`src/rtl/bandscope_capture.sv`:
```
// Bandscope capture sequencer: a ms-scale period timer triggers DEPTH-sample
// frame captures into an external RAM. Each finished frame is handed to a slow
// reader through a toggle handshake, and the frame is held until the reader
// acknowledges it.
//
//   state | meaning
//   IDLE  | disabled; timer held at zero
//   WAIT  | armed, waiting for the next period expiry
//   FILL  | writing strobed samples into the frame RAM
//   HOLD  | frame complete, waiting for bs_ack from the reader
//   DONE  | single-shot finished; needs bs_on low then high to re-arm
module bandscope_capture #(
  parameter int ADDR_W         = 12,
  parameter int PERIOD_W       = 8,
  parameter int DECIM_W        = 4,
  parameter int TICK_DIV       = 600,
  parameter int TICKS_PER_UNIT = 200
) (
  input  logic                clock,
  input  logic                reset_n,
  input  logic                bs_on,
  input  logic                bs_single,
  input  logic [PERIOD_W-1:0] bs_period,
  input  logic [DECIM_W-1:0]  bs_decim,
  input  logic                sample_stb,
  input  logic                bs_ack,
  output logic [ADDR_W-1:0]   mem_addr,
  output logic                mem_we,
  output logic                bs_ready,
  output logic                bs_busy,
  output logic                bs_overrun,
  output logic [7:0]          frame_cnt
);

  localparam int CW  = PERIOD_W + 8;
  localparam int PSW = (TICK_DIV > 1) ? $clog2(TICK_DIV) : 1;

  typedef enum logic [2:0] {S_IDLE, S_WAIT, S_FILL, S_HOLD, S_DONE} state_t;

  state_t              r_state, w_next;
  logic [PSW-1:0]      r_presc;
  logic [CW-1:0]       r_pcnt;
  logic [CW-1:0]       w_comp;
  logic                w_run, w_tick, w_expiry;
  logic [ADDR_W-1:0]   r_addr;
  logic [ADDR_W:0]     r_slot;     // writes requested this frame; MSB set = frame full
  logic [DECIM_W-1:0]  r_dcnt;
  logic                r_we, r_ready, r_pending, r_overrun;
  logic [7:0]          r_fcnt;
  logic                w_fill, w_wr_req, w_frame_done, w_enter_fill;

  assign w_comp   = CW'(bs_period) * CW'(TICKS_PER_UNIT);
  assign w_run    = (r_state != S_IDLE) && bs_on;
  assign w_tick   = w_run && (r_presc == PSW'(TICK_DIV - 1));
  assign w_expiry = w_tick && (r_pcnt == w_comp);

  assign w_fill       = (r_state == S_FILL);
  assign w_wr_req     = w_fill && sample_stb && (r_dcnt == '0) && !r_slot[ADDR_W];
  // Frame ends on the cycle the last slot is actually written, so the reader
  // never sees bs_ready before the final sample lands in RAM.
  assign w_frame_done = w_fill && r_we && (r_addr == '1);
  assign w_enter_fill = (w_next == S_FILL) && (r_state != S_FILL);

  // Prescaler and period counter; both held at zero whenever the sequencer is idle
  always_ff @(posedge clock) begin
    if (!reset_n || !w_run) begin
      r_presc <= '0;
      r_pcnt  <= '0;
    end else if (w_tick) begin
      r_presc <= '0;
      r_pcnt  <= w_expiry ? '0 : r_pcnt + CW'(1);
    end else begin
      r_presc <= r_presc + PSW'(1);
    end
  end

  // State register
  always_ff @(posedge clock) begin
    if (!reset_n) r_state <= S_IDLE;
    else          r_state <= w_next;
  end

  // Next-state logic; dropping bs_on overrides everything
  always_comb begin
    w_next = r_state;
    if (!bs_on) begin
      w_next = S_IDLE;
    end else begin
      case (r_state)
        S_IDLE: w_next = S_WAIT;
        S_WAIT: if (w_expiry) w_next = S_FILL;
        S_FILL: if (w_frame_done) w_next = S_HOLD;
        S_HOLD: begin
          if (bs_ack) begin
            if (bs_single)                   w_next = S_DONE;
            else if (r_pending || w_expiry)  w_next = S_FILL;
            else                             w_next = S_WAIT;
          end
        end
        S_DONE:  w_next = S_DONE;
        default: w_next = S_IDLE;
      endcase
    end
  end

  // Frame write datapath, reader handshake, pending/overrun bookkeeping
  always_ff @(posedge clock) begin
    if (!reset_n) begin
      r_we      <= 1'b0;
      r_addr    <= '0;
      r_slot    <= '0;
      r_dcnt    <= '0;
      r_ready   <= 1'b0;
      r_fcnt    <= '0;
      r_pending <= 1'b0;
      r_overrun <= 1'b0;
    end else if (!bs_on) begin
      r_we      <= 1'b0;
      r_addr    <= '0;
      r_slot    <= '0;
      r_dcnt    <= '0;
      r_pending <= 1'b0;
      r_overrun <= 1'b0;
    end else begin
      r_we <= w_wr_req;
      if (w_enter_fill) begin
        r_addr <= '0;
        r_slot <= '0;
        r_dcnt <= '0;
      end else begin
        if (r_we)     r_addr <= r_addr + ADDR_W'(1);
        if (w_wr_req) r_slot <= r_slot + (ADDR_W+1)'(1);
        if (w_fill && sample_stb)
          r_dcnt <= (r_dcnt >= bs_decim) ? '0 : r_dcnt + DECIM_W'(1);
      end
      if (w_frame_done) begin
        r_ready <= ~r_ready;
        r_fcnt  <= r_fcnt + 8'd1;
      end
      case (r_state)
        S_FILL: begin
          if (w_expiry) begin
            if (r_pending) r_overrun <= 1'b1;
            r_pending <= 1'b1;
          end
        end
        S_HOLD: begin
          if (w_expiry && r_pending) r_overrun <= 1'b1;
          // An expiry coinciding with the ack is consumed by the FILL restart
          if (bs_ack)        r_pending <= 1'b0;
          else if (w_expiry) r_pending <= 1'b1;
        end
        default: r_pending <= 1'b0;
      endcase
    end
  end

  assign mem_we     = r_we;
  assign mem_addr   = r_addr;
  assign bs_ready   = r_ready;
  assign bs_busy    = (r_state == S_FILL) || (r_state == S_HOLD);
  assign bs_overrun = r_overrun;
  assign frame_cnt  = r_fcnt;

endmodule
```
`config.mk`:
```
export PLATFORM = ihp-sg13g2
export DESIGN_NAME = bandscope_capture
export DESIGN_NICKNAME = d
export VERILOG_FILES = /design/src/rtl/bandscope_capture.sv
export SDC_FILE = /design/constraint.sdc
export NUM_CORES = 1
export LEC_CHECK = 0
export BUFFER_PORTS_ARGS = -buffer_cell sg13g2_buf_2
export CAP_MARGIN = 20
export CORE_MARGIN = 24
export CORE_UTILIZATION = 45
export CTS_CLUSTER_SIZE = 4
export DETAILED_ROUTE_END_ITERATION = 10
export GPL_TIMING_DRIVEN = 0
export PLACE_DENSITY = 0.68
export SETUP_SLACK_MARGIN = 0.5
export SYNTH_ARGS = -nofsm -noshare
export SYNTH_HDL_FRONTEND = slang
export SYNTH_SLANG_ARGS = --single-unit
```
`constraint.sdc`:
```
create_clock -name clock -period 2.61 [get_ports clock]
set_input_delay 0.261 -clock clock [delete_from_list [all_inputs] [get_ports clock]]
set_output_delay 0.261 -clock clock [all_outputs]
set_load 0.005 [all_outputs]
```
Word level (Yosys, flattened, before mapping)
Cells that the tools add are included.
- bits in registers: 70
- bits of input ports: 18
- output and inout bits: 24
- add/sub/neg operators: 6
- multipliers: 1
- magnitude comparators: 1
- equality and inequality tests: 12
- muxes and demuxes: 16
- bitwise logic cells: 3
- reduce and logical (&&, ||, !) cells: 25
- operators with widths (cell ; number):
    adder 16 x 1 -> 16 bit, second input constant ; 1
    equality test 16 bit ; 1
    two-way mux 16 bit ; 1
    two-way mux 3 bit ; 5
    one-hot mux 3 bit (5 select lines) ; 1
    adder 13 x 1 -> 13 bit, second input constant ; 1
    multiplier 8 x 5 -> 13 bit, second input constant ; 1
    adder 12 x 1 -> 12 bit, second input constant ; 1
    equality test 12 bit, second input constant ; 1
    adder 10 x 1 -> 10 bit, second input constant ; 1
    equality test 10 bit, second input constant ; 1
    logical AND 1 bit ; 10
    equality test 3 x 2 -> 1 bit, second input constant ; 3
    adder 8 x 1 -> 8 bit, second input constant ; 1
    != test 2 bit, second input constant ; 3
    two-way mux 1 bit ; 5
    adder 4 x 1 -> 4 bit, second input constant ; 1
    greater-or-equal comparator 4 bit ; 1
    logical NOT 4 bit ; 1
    two-way mux 4 bit ; 1
    one-hot mux 1 bit (2 select lines) ; 2
    AND reduction 2 bit ; 2
    AND reduction 4 bit ; 1
    equality test 3 x 1 -> 1 bit, second input constant ; 1
    other kinds (11) ; 17

Depth between registers and ports, before layout
- word-level depth: 13
- mapped depth: 14

Worst setup path before layout
Ideal clock, no wire load.
- path type: input -> register
- start: input port bs_period[2]
- end: register r_addr[9], in the netlist mem_addr[9]
- arrival: 1.752 ns
- data required time: 2.491 ns
- slack: 0.739 ns
- stages: 12
- cells stage by stage: buf_2 buf_2 nor3_1 or3_1 nor4_2 nor4_1 or4_1 a221oi_1 a21o_2 buf_8 buf_8 nor2_1
- cells in the longest elaborated chain, start to end: 12
- RTL lines (item ; RTL line ; RTL):
    from (decl) ; 23 ; input logic [PERIOD_W-1:0] bs_period,
    multiplier 8 x 5 -> 13 bit * ; 52 ; assign w_comp = CW'(bs_period) * CW'(TICKS_PER_UNIT);
    equality test 16 bit * ; 55 ; assign w_expiry = w_tick && (r_pcnt == w_comp);
    logical AND 1 bit * ; 55 ;
    logical OR 1 bit ; 96 ; else if (r_pending || w_expiry) w_next = S_FILL;
    two-way mux 2 bit ; 96 ;
    two-way mux 3 bit ; 95 ; if (bs_single) w_next = S_DONE;
    two-way mux 3 bit ; 94 ; if (bs_ack) begin
    one-hot mux 3 bit (5 select lines) * ; 89 ; case (r_state)
    two-way mux 3 bit * ; 86 ; if (!bs_on) begin
    equality test 3 x 2 -> 1 bit * ; 62 ; assign w_enter_fill = (w_next == S_FILL) && (r_state != S_FILL);
    logical AND 1 bit * ; 62 ;
    OR reduction 3 bit (no line) * ; - ;
    to (signal assigned) ; 131 ; if (r_we) r_addr <= r_addr + ADDR_W'(1);
    to (decl) ; 45 ; logic [ADDR_W-1:0] r_addr;
Mark *: on every way between the ends. The rest lies on a longest branch, timed or not.
A chain may end at the register's enable or synchronous reset.

Worst setup path after layout
- start: input port bs_period[1]
- end: register r_pcnt[12]
- cells in the longest elaborated chain, start to end: 4
- RTL lines (item ; RTL line ; RTL):
    multiplier 8 x 5 -> 13 bit ; 52 ;
    equality test 16 bit ; 55 ;
    logical AND 1 bit ; 55 ;
    two-way mux 16 bit ; 71 ; r_pcnt <= w_expiry ? '0 : r_pcnt + CW'(1);
    to (signal assigned) ; 71 ;
    to (decl) ; 42 ; logic [CW-1:0] r_pcnt;
No other way between the ends.

==> results.yml <==
route:
  drc: 0
  detail-route-antenna-nets: 0
  post_drt_wl_per_cell_um: 21.11
  detail_route.vias_per_cell: 5.721
  total_vias_in_the_final_route: 4251
  drt_pre_antenna_iters: 4
  routed_wl_um: 15680
  detail_route.iter0.violations: 226
min_path:
  min_delay_worst_endpoint: "frame_cnt[2]"
  min_path_cells: 3
  hp-start: "reset_n"
  min-delay-path-class: "input pin to register"
die:
  n_tap_cell: 0
  core_area_um2: 18160
  floorplan.die_area_um2: 34500
  die-height_um: 185.8
  die_x_um: 185.8
  rows: 35
  boundaryPins: 42
  initial_core_utilization_pct: 47.01
clock_tree:
  worstSkewPairLatency_ns: 0.33
  cts_root_buffer: "buf_4"
  cts.htree.levels: 4
  cts_buffer_depth: 2
  cts.clk_slew.worst_paths_ns: 0.03
  cts_sinks: 70
  cts_tree: "done"
  tritoncts_buffers: 17
timing:
  fin_skew_ns: 0.009264
  final-setup-viol-count: 0
  max_slew.worst_pin.slew_ns: 0.2505
  finalWorstSetupSlack_ns: 0.5885
  drv_slew: 0
  period_share_pct: 77.45
  final_period_minus_worst_setup_slack_ns: 2.021
  setup_total_negative_slack_ns: 0
  clock.fmax_mhz: 494.7
  report.final.hold_viol_count: 0
  timing.slew.headroom_pct: 90.01
  drv_fanout: 1
  unrepaired_setup_endpoints_after_global_routing: "true"
global_route:
  grt_pass1_vias: 4227
  grt_max_degree: 17
  global_route_wire_length_before_repair_um: 25620
  globalRouteTotalUtil_pct: 6.287
  antenna_found_initial: 0
  gr_overflow_total: 0
pwr:
  p_leak_nw: 535.0
  power_switching_mw: 0.4333
  power.share.clock_pct: 31.6
  power.total_mw: 2.468
  sequential_power_share_pct: 58.9
  comb_power_share_pct: 9.5
  vdd_ir_drop_max_mv: 2.466
  power_per_cell_area_nw_per_um2: 235.9
  switching_power_as_a_share_of_total_power_pct: 17.56
  p_int_mw: 2.034
synth:
  avgSynthCellArea_um2: 15.03
  yosysUniqueCellTypes: 34
  postSynth.topFlopCell: "dfrbpq_1"
  synth_seq_cells: 70
  post_synth_instance_area_um2: 8539
  yosys_warn_count: 1
  synth_sequential_area_ratio_pct: 40.16
  synth_cells: 568
worst_setup_path:
  criticalPathCategory: "input pin to register"
  cells_along_the_critical_path: "buf_4 > buf_8 > buf_1 > nand3b_1 > a21o_1 > and2_1 > nor4_2 > nor4_1 > or4_1 > a221oi_1 > buf_1 > a21o_1 > buf_8 > buf_16 > buf_16 > nor2_1"
  crit_fanout: 8
  critical_path_arrival_ns: 2.24
  worst_path_required_ns: 2.82
  critPathCaptureType: "register"
  crit_path_max_incr_delay_ns: 0.23
  worst-r2r-setup-slack_ns: 0.62
  timing.critical_path.from_type: "input pin"
  regToRegEndpoint: "r_pcnt[12]"
  rr_worst_depth: 16
  crit-reg2reg-launch: "r_state[0]"
  critical_path.slowest_cell: "a221oi_1"
layout:
  most_frequent_standard_cell_in_the_layout_excluding_fill_and_tap_cells: "tiehi"
  antennaDiodeCount: 0
  nNetsFinal: 753
  commonest_cells_after_routing_fill_and_taps_aside: "70 x tiehi, 68 x nor2_1, 65 x dfrbpq_1"
  final_area_um2: 10460
  relative_area_change_from_synthesis_to_final_layout_pct: 22.52
  drive_above_1_share_pct: 17.36
placement:
  dpl.hpwl_um: 11970
  port_buffers: 34
  routabilityCongestion: 0.4715
  dp_worst_setup_slack_ns: -0.5877
  dpl-instance-area_um2: 9507
status:
  run_status: "finished with violations"
  failed_checks: "max-fanout violations"
job:
  timing.max_cap.violations: 0
[metal layers]
layer	global-route usage (%)	vias up	wire length (um)
Metal1	-	2233	-
Metal2	17.32	1896	8936
Metal3	8.716	122	6120
Metal4	0.1310	0	625
Metal5	0	-	0
[how the worst max path moves through the flow]
stage	from	to	slack (ns)
finish	bs_period[1]	r_pcnt[12]	0.59
global route	r_state[0]	r_pcnt[12]	0.47
CTS	mem_addr[2]	frame_cnt[7]	0.50
detailed placement	bs_period[4]	mem_addr[2]	-0.59
global placement	bs_period[4]	r_pcnt[10]	0.34
floorplan	bs_period[2]	mem_addr[9]	0.74
[cell usage after synthesis, drive strengths merged (16+ instances only)]
| cell type | number | area share (%) |
|---|---|---|
| a21oi | 20 | 2.1 |
| and2 | 24 | 2.6 |
| buf | 38 | 5.5 |
| dfrbpq | 70 | 40 |
| inv | 26 | 1.7 |
| nand2 | 35 | 3.0 |
| nand2b | 16 | 1.7 |
| nand3 | 28 | 3.0 |
| nand4 | 17 | 2.2 |
| nor2 | 74 | 6.3 |
| nor2b | 18 | 1.9 |
| nor3 | 16 | 1.9 |
| o21ai | 33 | 3.5 |
| xnor2 | 45 | 7.7 |
| xor2 | 31 | 5.3 |
[per-stage QoR]
| stage | std cells | hold WS [ns] | utilization (%) |
|---|---|---|---|
| 6_report | 743 | 0.1813 | 57.60 |
| 5_1_grt | 743 | 0.1695 | 57.60 |
| 4_1_cts | 725 | 0.1806 | 55.54 |
| 3_5_place_dp | 693 | 0.2897 | 52.35 |
| 3_3_place_gp | 671 | 0.2802 | 51.47 |
| 2_1_floorplan | 637 | 0.2688 | - |
[state kept, by name, summed over array words and instances (netlist names)]
name / flops
r_pcnt: 16
r_slot: 13
mem_addr: 12
r_presc: 10
frame_cnt: 8
r_dcnt: 4
r_state: 3
bs_overrun: 1
bs_ready: 1
mem_we: 1
r_pending: 1
[logic make-up (layout without fill, tap and decap cells)]
logic type             count (synthesis)  count (layout)  synth area share [%]
AO/OA/AOI/OAI                         78              78                 9.389
multiplexers                           4               4                0.8500
AND/OR/NAND/NOR                      275             275                 29.47
buffers and inverters                 64             170                 7.119
flip-flops                            70              70                 40.16
XOR/XNOR                              76              76                 12.92
other                                  1              70               0.08500
[worst max-delay path: cells and delay by family]
| family | cells | cell delay, ns |
|---|---|---|
| compound gates | 3 | 0.51 |
| buf+inv | 7 | 0.69 |
| simple gates | 6 | 0.76 |
[area by class of cell]
type | instances | area, um^2
inverter | 26 | 147.0
clock buffer | 17 | 391.9
multi-input combinational | 433 | 4540
timing repair buffer | 79 | 858.2
sequential | 70 | 3438
tie | 70 | 508.0
fill | 1006 | 7700
clock inverter | 10 | 54.43
buffer | 38 | 524.4
[repair_timing]
item                       CTS  global route
hold buffers                 0             0
pin swaps                    8            21
setup buffers                5            18
cloned                       0             0
hold endpoints to repair     0             0
setup endpoints to repair   50            47
resized for setup           22            35
[power groups by stage]
stage	sequential, mW	combinational [mW]	clock [mW]
5_1_grt	1.45	0.258	0.845
4_1_cts	1.45	0.210	0.797
3_3_place_gp	1.47	0.189	0
6_report	1.45	0.235	0.779
2_1_floorplan	1.47	0.155	0
3_5_place_dp	1.47	0.202	0
(Power assumes the default switching activity.)
